[config.mk]
export PLATFORM = ihp-sg13g2
export DESIGN_NAME = seg_frame_decoder
export DESIGN_NICKNAME = d
export VERILOG_FILES = /design/src/rtl/seg_pkg.sv /design/src/rtl/seg_code_to_digit.sv /design/src/rtl/seg_frame_decoder.sv
export SDC_FILE = /design/constraint.sdc
export NUM_CORES = 1
export LEC_CHECK = 0
export BUFFER_PORTS_ARGS = -buffer_cell sg13g2_buf_2
export CORE_MARGIN = 24
export CORE_UTILIZATION = 40
export CTS_BUF_LIST = sg13g2_buf_16
export CTS_CLUSTER_SIZE = 4
export DETAILED_ROUTE_END_ITERATION = 8
export PLACE_DENSITY_LB_ADDON = 0.08
export SYNTH_ARGS = -nofsm -noshare
export SYNTH_HDL_FRONTEND = slang
export SYNTH_HIERARCHICAL = 1
export SYNTH_SLANG_ARGS = --single-unit
export TNS_END_PERCENT = 1
[constraint.sdc]
create_clock -name clk -period 1.7 [get_ports clk]
set_input_delay 0.17 -clock clk [delete_from_list [all_inputs] [get_ports clk]]
set_output_delay 0.17 -clock clk [all_outputs]
set_load 0.005 [all_outputs]
[src/rtl/seg_pkg.sv]
// -----------------------------------------------------------------------------
// seg_pkg
// Shared constants for the 7-segment display chain, used by both the encoder
// and the serial frame decoder.
//   SEG_W              : bits per segment code (a..g, active-low)
//   SEG_0 .. SEG_9     : active-low segment patterns, bit6=a ... bit0=g
//   SEG_BLANK          : all segments dark
//   DIGIT_BLANK        : digit value reported for a blank code
//   DIGIT_ERR          : digit value reported for an illegal code
//   state_t            : frame decoder FSM states
// -----------------------------------------------------------------------------
package seg_pkg;

  localparam int SEG_W = 7;

  localparam logic [6:0] SEG_0     = 7'b0000001;
  localparam logic [6:0] SEG_1     = 7'b1001111;
  localparam logic [6:0] SEG_2     = 7'b0010010;
  localparam logic [6:0] SEG_3     = 7'b0000110;
  localparam logic [6:0] SEG_4     = 7'b1001100;
  localparam logic [6:0] SEG_5     = 7'b0100100;
  localparam logic [6:0] SEG_6     = 7'b0100000;
  localparam logic [6:0] SEG_7     = 7'b0001111;
  localparam logic [6:0] SEG_8     = 7'b0000000;
  localparam logic [6:0] SEG_9     = 7'b0000100;
  localparam logic [6:0] SEG_BLANK = 7'b1111111;

  localparam logic [3:0] DIGIT_BLANK = 4'hF;
  localparam logic [3:0] DIGIT_ERR   = 4'hE;

  typedef enum logic [1:0] {
    IDLE  = 2'd0,
    SHIFT = 2'd1,
    DONE  = 2'd2
  } state_t;

endpackage : seg_pkg

[src/rtl/seg_code_to_digit.sv]
// -----------------------------------------------------------------------------
// seg_code_to_digit
// Combinational map from one active-low 7-segment code back to its digit.
// Ports:
//   code  in  [6:0] segment code, bit6=a ... bit0=g, 0 = lit
//   digit out [3:0] decoded digit; DIGIT_BLANK for blank, DIGIT_ERR otherwise
//   blank out       code was all segments dark
//   err   out       code is not one of the ten digits nor blank
// -----------------------------------------------------------------------------
module seg_code_to_digit
  import seg_pkg::*;
(
  input  logic [SEG_W-1:0] code,
  output logic [3:0]       digit,
  output logic             blank,
  output logic             err
);

  // Table lookup; anything not recognised is flagged as an error.
  always_comb begin
    digit = DIGIT_ERR;
    blank = 1'b0;
    err   = 1'b0;
    case (code)
      SEG_0:     digit = 4'h0;
      SEG_1:     digit = 4'h1;
      SEG_2:     digit = 4'h2;
      SEG_3:     digit = 4'h3;
      SEG_4:     digit = 4'h4;
      SEG_5:     digit = 4'h5;
      SEG_6:     digit = 4'h6;
      SEG_7:     digit = 4'h7;
      SEG_8:     digit = 4'h8;
      SEG_9:     digit = 4'h9;
      SEG_BLANK: begin
        digit = DIGIT_BLANK;
        blank = 1'b1;
      end
      default: begin
        digit = DIGIT_ERR;
        err   = 1'b1;
      end
    endcase
  end

endmodule : seg_code_to_digit

[src/rtl/seg_frame_decoder.sv]
// -----------------------------------------------------------------------------
// seg_frame_decoder
// Serial receiver for frames of NUM_DIGITS active-low 7-segment codes. Bits
// arrive MSB first per code, first code first; each complete frame is decoded
// to digits plus blank/error masks and reported with a one-cycle out_valid.
// Optional build macro: SEG_FRAME_PARITY_EN adds one trailing even-parity bit
// over all code bits; a mismatch forces every digit to DIGIT_ERR and sets
// every err_mask bit.
// Ports:
//   clk        in   system clock, rising edge
//   reset      in   asynchronous, active-high reset
//   in_start   in   frame-start strobe (aborts any frame in progress)
//   in_valid   in   qualifies in_bit
//   in_bit     in   serial segment bit
//   digits     out  [4*NUM_DIGITS-1:0], digit k at [4k+3:4k], k=NUM_DIGITS-1 first
//   blank_mask out  [NUM_DIGITS-1:0], code k was blank
//   err_mask   out  [NUM_DIGITS-1:0], code k was illegal
//   out_valid  out  one-cycle pulse when the outputs above update
//   busy       out  high while a frame is being shifted in
// -----------------------------------------------------------------------------
module seg_frame_decoder #(
  parameter int NUM_DIGITS = 3,
  parameter int SEG_W      = seg_pkg::SEG_W
) (
  input  logic                    clk,
  input  logic                    reset,
  input  logic                    in_start,
  input  logic                    in_valid,
  input  logic                    in_bit,
  output logic [4*NUM_DIGITS-1:0] digits,
  output logic [NUM_DIGITS-1:0]   blank_mask,
  output logic [NUM_DIGITS-1:0]   err_mask,
  output logic                    out_valid,
  output logic                    busy
);

  import seg_pkg::*;

  localparam int CODE_BITS = NUM_DIGITS * SEG_W;
`ifdef SEG_FRAME_PARITY_EN
  localparam int PAR_BITS  = 1;
`else
  localparam int PAR_BITS  = 0;
`endif
  localparam int FRAME_BITS = CODE_BITS + PAR_BITS;
  localparam int CNT_W      = (FRAME_BITS > 1) ? $clog2(FRAME_BITS) : 1;
  localparam logic [CNT_W-1:0] LAST_CNT = CNT_W'(FRAME_BITS - 1);
  localparam logic [CNT_W-1:0] CNT_ZERO = {CNT_W{1'b0}};
  localparam logic [CNT_W-1:0] CNT_ONE  = CNT_W'(1);

`ifdef SEG_FRAME_PARITY_EN
  // Even parity over the whole frame (codes + parity bit) must XOR to zero.
  function automatic logic parity_err(input logic [FRAME_BITS-1:0] f);
    return ^f;
  endfunction
`endif

  state_t                  state_r, state_next_s;
  logic [CNT_W-1:0]        cnt_r, cnt_next_s;
  logic [FRAME_BITS-1:0]   frame_r, frame_next_s;
  logic                    shift_en_s;
  logic                    load_s;

  logic [4*NUM_DIGITS-1:0] digits_r, digits_next_s;
  logic [NUM_DIGITS-1:0]   blank_r, blank_next_s;
  logic [NUM_DIGITS-1:0]   err_r, err_next_s;
  logic                    out_valid_r;
  logic                    busy_r;

  logic [3:0]              dec_digit_s [NUM_DIGITS];
  logic                    dec_blank_s [NUM_DIGITS];
  logic                    dec_err_s   [NUM_DIGITS];

  // FSM state and bit counter registers.
  always_ff @(posedge clk or posedge reset) begin
    if (reset) begin
      state_r <= IDLE;
      cnt_r   <= CNT_ZERO;
    end else begin
      state_r <= state_next_s;
      cnt_r   <= cnt_next_s;
    end
  end

  // Next-state logic. load_s marks the edge that samples the last frame bit,
  // so the decoded outputs land together with out_valid in the DONE cycle.
  always_comb begin
    state_next_s = state_r;
    cnt_next_s   = cnt_r;
    shift_en_s   = 1'b0;
    load_s       = 1'b0;
    case (state_r)
      IDLE: begin
        if (in_start) begin
          state_next_s = SHIFT;
          cnt_next_s   = CNT_ZERO;
        end else begin
          state_next_s = IDLE;
        end
      end
      SHIFT: begin
        if (in_start) begin
          // Abort: restart the frame, the concurrent bit is dropped.
          state_next_s = SHIFT;
          cnt_next_s   = CNT_ZERO;
        end else if (in_valid) begin
          shift_en_s = 1'b1;
          if (cnt_r == LAST_CNT) begin
            state_next_s = DONE;
            cnt_next_s   = CNT_ZERO;
            load_s       = 1'b1;
          end else begin
            cnt_next_s = cnt_r + CNT_ONE;
          end
        end else begin
          state_next_s = SHIFT;
        end
      end
      DONE: begin
        if (in_start) begin
          state_next_s = SHIFT;
          cnt_next_s   = CNT_ZERO;
        end else begin
          state_next_s = IDLE;
        end
      end
      default: begin
        state_next_s = IDLE;
        cnt_next_s   = CNT_ZERO;
      end
    endcase
  end

  // Frame shift register contents after this edge.
  always_comb begin
    if (shift_en_s) begin
      frame_next_s = {frame_r[FRAME_BITS-2:0], in_bit};
    end else begin
      frame_next_s = frame_r;
    end
  end

  // Frame shift register.
  always_ff @(posedge clk or posedge reset) begin
    if (reset) begin
      frame_r <= {FRAME_BITS{1'b1}};
    end else begin
      frame_r <= frame_next_s;
    end
  end

  // Decode from the post-shift frame so the final bit is included on load.
  // First received code sits in the top bits, i.e. code index NUM_DIGITS-1.
  for (genvar k = 0; k < NUM_DIGITS; k++) begin : g_dec
    seg_code_to_digit u_dec (
      .code  (frame_next_s[PAR_BITS + SEG_W*k +: SEG_W]),
      .digit (dec_digit_s[k]),
      .blank (dec_blank_s[k]),
      .err   (dec_err_s[k])
    );
  end

  // Pack per-code results; a parity failure overrides every code.
  always_comb begin
    digits_next_s = {NUM_DIGITS{DIGIT_ERR}};
    blank_next_s  = {NUM_DIGITS{1'b0}};
    err_next_s    = {NUM_DIGITS{1'b0}};
    for (int k = 0; k < NUM_DIGITS; k++) begin
      digits_next_s[4*k +: 4] = dec_digit_s[k];
      blank_next_s[k]         = dec_blank_s[k];
      err_next_s[k]           = dec_err_s[k];
    end
`ifdef SEG_FRAME_PARITY_EN
    if (parity_err(frame_next_s)) begin
      digits_next_s = {NUM_DIGITS{DIGIT_ERR}};
      blank_next_s  = {NUM_DIGITS{1'b0}};
      err_next_s    = {NUM_DIGITS{1'b1}};
    end else begin
      err_next_s    = err_next_s;
    end
`endif
  end

  // Output registers; decoded values hold between frames.
  always_ff @(posedge clk or posedge reset) begin
    if (reset) begin
      digits_r    <= {NUM_DIGITS{DIGIT_BLANK}};
      blank_r     <= {NUM_DIGITS{1'b1}};
      err_r       <= {NUM_DIGITS{1'b0}};
      out_valid_r <= 1'b0;
      busy_r      <= 1'b0;
    end else begin
      out_valid_r <= load_s;
      busy_r      <= (state_next_s == SHIFT);
      if (load_s) begin
        digits_r <= digits_next_s;
        blank_r  <= blank_next_s;
        err_r    <= err_next_s;
      end else begin
        digits_r <= digits_r;
        blank_r  <= blank_r;
        err_r    <= err_r;
      end
    end
  end

  assign digits     = digits_r;
  assign blank_mask = blank_r;
  assign err_mask   = err_r;
  assign out_valid  = out_valid_r;
  assign busy       = busy_r;

endmodule : seg_frame_decoder
==> results_dict.tcl, run 1 <==
set metrics [dict create \
    hold_violations 0 \
    max_freq_ghz 0.6129 \
    status "completed" \
    ioPinCount 25 \
    ir_drop_v 0.004550 \
    max_cap_viol_count 0 \
    coreArea_um2 12370 \
    antenna_cells 0 \
    antenna_found_initial 0 \
    p_leak_nw 380.3 \
    final_max_slew_viol_count 0 \
    area_growth_pct 34.72 \
    hpwl_um 7417 \
    die_area_um2 25900 \
    drive_above_1_share_pct 23.08 \
    period_needed_ns 1.631 \
    avgViaCountPerCell 5.761 \
    nets 486 \
    drcViolationCount 0 \
    clk_pin_slew_ns 0.02 \
    well_tap_count 0 \
    worst_pin_slew_ns 0.2304 \
    htree_levels 3 \
    crit_type "flip-flop to flip-flop" \
    synth_warnings 6 \
    yosys.cell_count.top_type "a21oi_1" \
    cts_tree "built" \
    path_max_fanout 8 \
    clk_latency_ns 0.16 \
    stdcell_count 481 \
    finalCritPeriodShare_pct 95.97 \
    ys_ff_latch 46 \
    ctsRootBufferMaster "buf_16" \
    routedWlPerCell_um 20.19 \
    first_iter_violations 163 \
    startpoint_type "flip-flop" \
    synth_top_cell_area_share_pct 44.18 \
    rsz0062_at_grt "true" \
    placed_cells 460 \
    place_ws_ns -0.05356 \
    fp.dieH_um 160.9 \
    syn-cell-area_um2 5100 \
    grt_max_degree 9 \
    fin_ws_ns 0.06852 \
    powerDensity_nw_per_um2 501.5 \
    port_buffers 24 \
    num_vias 2771 \
    crit_arrival_ns 1.67 \
    crit_path_end_kind "flip-flop" \
    cts_sinks 46 \
    die_width_um 160.9 \
    dr_wl_metal3_um 4001 \
    ant_nets 0 \
    yosys-top-cells-area "dfrbpq_1 (44%), a21oi_1 (8.9%), a21o_1 (6.2%), nor2b_1 (3.6%), a21oi_2 (3.4%)" \
    power.total_mw 3.446 \
    synth-seq-area-share_pct 44.18 \
    synth_nets 335 \
    finalSetupViolCount 0 \
    rows 29 \
    final_util_pct 55.57 \
    finalHoldWorstSlack_ns 0.1548 \
    cts_buffer_depth 2 \
    first_global_vias 2834 \
    first_pass_iters 4 \
    synthTopCellsByCount "a21oi_1 (50), dfrbpq_1 (46), inv_1 (29)" \
    cp.required_ns 1.74 \
    synth_cell_type_count 30 \
    min-delay-path-class "input port to flip-flop" \
    synth_top_flop_cell "dfrbpq_1" \
    wl_um 9709 \
    cts_hold_buf 0 \
    grt_usage_pct 5.203 \
    drv_fanout 0 \
    syn_area_per_cell_um2 15.46 \
    gp_congestion 0.4974 \
    initial_core_util_pct 41.25 \
    cts-buffers-inserted 9 \
    grt.overflow.total 0 \
    fin_skew_ns 0.002838 \
    yosysTopAreaCell "dfrbpq_1" \
    relSlewSlack_pct 90.81 \
    wl_metal2_um 5583 \
    wl_metal4_um 124 \
    grt_first_pass_wirelength_um 16080 \
    netlist_instances 330 \
]
[cells by family after synthesis]
kind of cell | synth area share (%)
mux | 1.067
compound gates | 23.19
simple gates | 23.48
buf+inv | 8.076
flops | 44.18
[cell usage in the layout (no fill, tap or decap), types with 11 or more instances in the layout]
master and n:
nand3_1 14, dfrbpq_1 45, a21oi_2 29, nand2b_1 13, a21o_1 25, buf_2 45
nor3_1 12, buf_16 13, a21oi_1 33, o21ai_1 19, nor2b_1 18, buf_1 102
inv_1 31, nand2_1 11
[registers in the layout, indices dropped and copies added (netlist names)]
register and count:
blank_mask 3, out_valid 1, cnt_r 5, busy 1, err_mask 3, digits 12, frame_r 21
[per-layer routing]
layer | GRT usage (%) | share of wire, % | vias to the layer above
Metal2 | 13.57 | 58 | 1228
Metal5 | 0 | 0 | -
Metal4 | 0 | 1.3 | 0
Metal1 | - | - | 1508
Metal3 | 7.883 | 41 | 35
[power by group]
group          internal, mW  switching [mW]
logic                 0.340           0.380
clock network         0.772           0.334
registers              1.57          0.0439
[repair_timing]
item	4_1_cts	5_1_grt
setup buffers	1	9
endpoints found under the setup margin	5	16
gates resized for setup	4	44
pin swaps	2	14
[final cells by class]
cell class | instances | area [µm²]
Fill cell | 721 | 5494
Multi-Input combinational cell | 238 | 2586
Sequential cell | 46 | 2255
Timing Repair Buffer | 157 | 1453
Clock buffer | 9 | 408.2
Inverter | 29 | 157.9
Clock inverter | 2 | 10.89
[critical path, cell delays in order, from the launching register on]
cell      delay [ns]
dfrbpq_2        0.19
nand2_2         0.05
nor3_2          0.16
buf_8           0.13
buf_16          0.08
nor2b_1         0.04
a21oi_1         0.17
buf_4           0.18
nand3_1         0.12
nor2_2          0.09
a21oi_2         0.04
nand3_1         0.07
nand3_1         0.10
a21oi_2         0.08
[metrics by stage]
step	area (µm²)	TNS [ns]
floorplan	5100	0
global placement	6071	-0.1393
global route	6871	-0.3686
finish	6871	0
detailed placement	6071	-0.2769
CTS	6517	0
[final timing paths]
| path | startpoint | endpoint | slack, ns | cells past startpoint |
|---|---|---|---|---|
| hold / removal | in_bit | frame_r[0]$_DFF_PP1_ | 0.15 | 2 |
| min in group asynchronous | reset | cnt_r[1]$_DFFE_PP0P_ | 0.28 | 2 |
| setup reg to reg | busy$_DFF_PP0_ | digits[1]$_DFFE_PP1P_ | 0.07 | 13 |
| setup / recovery | busy$_DFF_PP0_ | digits[1]$_DFFE_PP1P_ | 0.07 | 13 |
| hold reg to reg | digits[11]$_DFFE_PP1P_ | digits[11]$_DFFE_PP1P_ | 0.28 | 2 |
| max in group asynchronous | reset | frame_r[17]$_DFF_PP1_ | 0.95 | 4 |
Power figures use the tool's default switching activity.
==> run 2, diff against run 1 <==
- CELL_PAD_IN_SITES_DETAIL_PLACEMENT: default -> 1
- CELL_PAD_IN_SITES_GLOBAL_PLACEMENT: default -> 1
==> run 2 against run 1 <==
  * Via count grew 2.4%
  * Utilization shrank 0.75 points
  * Sequential share of layout area grew 0.45 points
  * Critical path type unchanged
  * Highest routed layer unchanged
==> results_dict.tcl, run 2 (synthesized netlist as in run 1, its figures left out) <==
set metrics [dict create \
    ioPinCount 25 \
    layout_commonest_cell "buf_1" \
    share_seq_of_total_power_pct 45.8 \
    power.total_mw 3.537 \
    drv_fanout 0 \
    cts_buffer_depth 2 \
    fin_ws_ns 0.02279 \
    ant_nets 0 \
    well_tap_count 0 \
    crit_type "flip-flop to flip-flop" \
    place_ws_ns -0.1715 \
    hold_violations 0 \
    die_width_um 160.9 \
    crit_arrival_ns 1.72 \
    fin_skew_ns 0.002014 \
    p_sw_share_pct 23.12 \
    grt_first_pass_wirelength_um 18010 \
    stdcell_count 478 \
    rsz0062_at_grt "true" \
    final_max_slew_viol_count 0 \
    avgViaCountPerCell 5.937 \
    startpoint_type "flip-flop" \
    antenna_cells 0 \
    nets 483 \
    relSlewSlack_pct 90.50 \
    antenna_found_initial 0 \
    cp.required_ns 1.74 \
    final_cell_mix "buf_1 (97), buf_2 (47), dfrbpq_1 (45)" \
    p_clk_share_pct 31.9 \
    grt_usage_pct 5.842 \
    first_pass_iters 4 \
    powerDensity_nw_per_um2 521.8 \
    crit_path_end_kind "flip-flop" \
    cts-buffers-inserted 9 \
    max_freq_ghz 0.5962 \
    gp_congestion 0.4907 \
    cts_sinks 46 \
    fillers 858 \
    switchingPower_mw 0.8179 \
    htree_levels 3 \
    final_util_pct 54.82 \
    combPwrFrac_pct 22.3 \
    drcViolationCount 0 \
    min-delay-path-class "input port to flip-flop" \
    path_max_fanout 8 \
    p_leak_nw 345.3 \
    clk_pin_slew_ns 0.02 \
    grt.overflow.total 0 \
    ir_drop_v 0.007009 \
    wl_um 11200 \
    grt_max_degree 9 \
    internal-power_mw 2.719 \
    largest_reg_flops 21 \
    ctsRootBufferMaster "buf_16" \
    finalSetupViolCount 0 \
    fp.dieH_um 160.9 \
    routedWlPerCell_um 23.43 \
    first_iter_violations 102 \
    area_growth_pct 32.91 \
    die_area_um2 25900 \
    first_global_vias 2925 \
    max_flop_register "frame_r" \
    coreArea_um2 12370 \
    period_needed_ns 1.677 \
    rows 29 \
    clk_latency_ns 0.16 \
    num_vias 2838 \
    worst_pin_slew_ns 0.2382 \
    initial_core_util_pct 41.25 \
    status "completed" \
    cts_tree "built" \
    max_cap_viol_count 0 \
    hpwl_um 8191 \
    drive_above_1_share_pct 24.48 \
    port_buffers 24 \
    finalCritPeriodShare_pct 98.66 \
    placed_cells 446 \
    cts_hold_buf 0 \
]
==> run 2: worst paths after layout <==
check / from / end / slack (ns) / cells past startpoint
min reg2reg: digits[8]$_DFFE_PP1P_ / digits[8]$_DFFE_PP1P_ / 0.29 / 2
max reg2reg: busy$_DFF_PP0_ / digits[1]$_DFFE_PP1P_ / 0.02 / 14
max in group asynchronous: reset / frame_r[14]$_DFF_PP1_ / 0.87 / 4
max: busy$_DFF_PP0_ / digits[1]$_DFFE_PP1P_ / 0.02 / 14
min: in_bit / frame_r[0]$_DFF_PP1_ / 0.15 / 2
min in group asynchronous: reset / digits[11]$_DFFE_PP1P_ / 0.32 / 2
==> run 2: timing repair <==
| item | 4_1_cts | 5_1_grt |
|---|---|---|
| pin swaps | 10 | 14 |
| gates cloned | 0 | 0 |
| setup endpoints to repair | 16 | 17 |
| gates resized for setup | 20 | 28 |
| setup buffers | 11 | 11 |
==> run 2: area by class of cell <==
cell class | instances | area, µm² | area share (%)
Clock buffer | 9 | 408.2 | 6.022
Timing Repair Buffer | 154 | 1343 | 19.81
Inverter | 29 | 157.9 | 2.329
Clock inverter | 2 | 10.89 | 0.1606
Sequential cell | 46 | 2255 | 33.27
Multi-Input combinational cell | 238 | 2604 | 38.41
==> run 2: routing by layer <==
metal	global-route usage [%]	wire length (µm)	vias up
Metal1	-	-	1497
Metal2	16.05	6779	1325
Metal3	8.219	4352	16
Metal4	0	70	0
Metal5	0	0	-
==> run 2: power by group through the flow <==
stage          Combinational [mW]  Sequential [mW]  Clock (mW)
2_1_floorplan               0.421             1.61           0
3_3_place_gp                0.647             1.62           0
3_5_place_dp                0.667             1.62           0
4_1_cts                     0.709             1.62        1.14
5_1_grt                     0.885             1.63        1.18
6_report                    0.788             1.62        1.13
==> run 2: per-stage QoR <==
stage / setup TNS (ns) / area [µm²] / hold slack, ns
5_1_grt: -1.118 / 6779 / 0.1517
2_1_floorplan: 0 / 5100 / 0.2227
4_1_cts: 0 / 6535 / 0.1435
3_3_place_gp: -1.305 / 5940 / 0.2752
3_5_place_dp: -1.816 / 5940 / 0.2809
6_report: 0 / 6779 / 0.1505
==> run 2: worst max-delay path: stages, from the launching register on <==
cell and delay [ns]:
dfrbpq_2 0.19, nand2_2 0.06, nor3_2 0.11, buf_2 0.14, buf_8 0.09, buf_4 0.10, nor2b_1 0.06, a21oi_2 0.10
buf_1 0.11, buf_1 0.11, and4_1 0.15, o21ai_1 0.09, nand3_1 0.06, nand3_1 0.10, a21oi_2 0.07
==> run 3, diff against run 2 <==
- REMOVE_ABC_BUFFERS: default -> 1
==> run 3 against run 2 <==
  * Wire length down 0.72%
  * Clock-buffer cell count unchanged
  * First-iteration DRC count up 28%
  * Clock power about the same
  * Setup slack better by 0.016 ns
  * Highest routed layer unchanged
  * Maximum frequency up 0.97%
  * Register-to-register slack better by 0.02 ns
  * Hold slack better by 0.0055 ns
  * Final cell count unchanged
  * Sequential cell count unchanged
==> results_dict.tcl, run 3 (synthesized netlist as in run 1, its figures left out) <==
set metrics [dict create \
    status "completed" \
    endpoint "digits[9]$_DFFE_PP1P_" \
    gp_congestion 0.4952 \
    metal2_usage_pct 15.91 \
    finalCritPeriodShare_pct 97.71 \
    path_cells "nand2_2, nor3_2, buf_8, buf_16, buf_2, nor2b_1, a21oi_2, nand4_1, buf_2, nor2_2, a21oi_2, nand3_1, nand3_1, a21oi_1" \
    max_cap_viol_count 0 \
    max_freq_ghz 0.6020 \
    port_buffers 24 \
    rsz0062_at_grt "true" \
    relSlewSlack_pct 90.64 \
    final_max_slew_viol_count 0 \
    first_global_vias 2958 \
    fp.dieH_um 160.9 \
    crit_type "flip-flop to flip-flop" \
    die_width_um 160.9 \
    r2r_cells 14 \
    clk_latency_ns 0.16 \
    nets 483 \
    avgViaCountPerCell 5.866 \
    area_growth_pct 36.11 \
    ir_drop_v 0.006278 \
    p_leak_nw 334.9 \
    clk_pin_slew_ns 0.02 \
    seqCellArea_um2 2255 \
    reg2reg_from "busy$_DFF_PP0_" \
    die_area_um2 25900 \
    htree_levels 3 \
    power.total_mw 3.493 \
    drcViolationCount 0 \
    num_vias 2804 \
    powerDensity_nw_per_um2 503.1 \
    cts_tree "built" \
    rows 29 \
    grt_most_used_layer "Metal2" \
    fin_skew_ns 0.002621 \
    final_cell_mix "buf_1 (96), dfrbpq_1 (45), buf_2 (44), a21oi_1 (32), inv_1 (31)" \
    finalSetupViolCount 0 \
    well_tap_count 0 \
    crit_arrival_ns 1.70 \
    startpoint_type "flip-flop" \
    hold_violations 0 \
    min-delay-path-class "input port to flip-flop" \
    wl_um 11120 \
    drive_above_1_share_pct 25.31 \
    ioPinCount 25 \
    first_iter_violations 131 \
    layout_commonest_cell "buf_1" \
    antenna_cells 0 \
    cp-startpoint "busy$_DFF_PP0_" \
    hpwl_um 8396 \
    routedWlPerCell_um 23.26 \
    grt_usage_pct 5.865 \
    antenna_found_initial 0 \
    rrSetupSlack_ns 0.04 \
    crit_path_end_kind "flip-flop" \
    cts-buffers-inserted 9 \
    largest_reg_flops 21 \
    grt_first_pass_wirelength_um 17850 \
    use_metal3_pct 8.407 \
    slowest_stage "dfrbpq_2" \
    max_flop_register "frame_r" \
    grt_max_degree 9 \
    initial_core_util_pct 41.25 \
    coreArea_um2 12370 \
    first_pass_iters 4 \
    place_ws_ns -0.07588 \
    grt.overflow.total 0 \
    period_needed_ns 1.661 \
    cp.required_ns 1.74 \
    fin_ws_ns 0.03891 \
    worst_pin_slew_ns 0.2347 \
    fillers 867 \
    ctsRootBufferMaster "buf_16" \
    ant_nets 0 \
    slowest_delay_ns 0.19 \
    cts_buffer_depth 2 \
    drv_fanout 0 \
    grt_util_metal4_pct 0 \
    timing.rr.end "digits[9]$_DFFE_PP1P_" \
    cts_sinks 46 \
    path_max_fanout 7 \
    multi_input_area_um2 2615 \
]
[run 3: changes by cell type in the layout (fill, tap and decap cells not counted), moves of 2 or more]
| cell | previous run | this run |
|---|---|---|
| buf_4 | 5 | 2 |
| buf_8 | 4 | 8 |
| nor2b_2 | 3 | 5 |
| buf_16 | 10 | 13 |
| nor2b_1 | 17 | 15 |
| buf_2 | 47 | 44 |
[run 3: final cells by class]
cell class	count	share of cell area, %
Timing Repair Buffer	154	21.54
Multi-Input combinational cell	238	37.66
Clock inverter	2	0.1568
Inverter	29	2.274
Clock buffer	9	5.881
Sequential cell	46	32.49
[run 3: critical path, delay by kind of cell, from the launching register on]
kind | cells | cell delay [ns]
simple gates | 7 | 0.69
flops | 1 | 0.19
compound gates | 3 | 0.22
buf+inv | 4 | 0.43
[run 3: timing repair]
| action | in CTS | in global routing |
|---|---|---|
| pin swaps | 3 | 17 |
| hold buffers | 0 | 0 |
| setup endpoints to repair | 7 | 15 |
| setup buffers | 0 | 13 |
| hold endpoints to repair | 0 | 0 |
| gates resized for setup | 9 | 46 |
[run 3: per-stage QoR]
step / hold WS, ns / area, µm² / setup TNS [ns] / std cells / util (%)
global placement: 0.2718 / 6071 / -0.1077 / 454 / 49.10
floorplan: 0.2227 / 4846 / -73.02 / 313 / -
CTS: 0.1453 / 6548 / 0 / 465 / 52.96
finish: 0.1560 / 6942 / 0 / 478 / 56.14
global route: 0.1431 / 6942 / -0.4053 / 478 / 56.14
detailed placement: 0.2748 / 6071 / -0.5765 / 454 / 49.10
[run 3: power breakdown]
part           total (mW)  internal [mW]  switching [mW]
combinational       0.760          0.355           0.406
sequential           1.62           1.58          0.0464
clock                1.11          0.772           0.339
[run 3: how the worst min path moves through the flow]
stage	endpoint	depth (start not counted)	startpoint
after floorplan	cnt_r[0]$_DFFE_PP0P_	1	in_start
after global placement	digits[8]$_DFFE_PP1P_	2	digits[8]$_DFFE_PP1P_
after detailed placement	digits[9]$_DFFE_PP1P_	2	digits[9]$_DFFE_PP1P_
after CTS	frame_r[0]$_DFF_PP1_	2	in_bit
after global routing	frame_r[0]$_DFF_PP1_	2	in_bit
final	frame_r[0]$_DFF_PP1_	2	in_bit
[run 3: routing by layer]
metal   wire length, µm  vias to the layer above
Metal1                -                     1497
Metal2             6642                     1283
Metal3             4356                       24
Metal4              121                        0
Metal5                0                        -
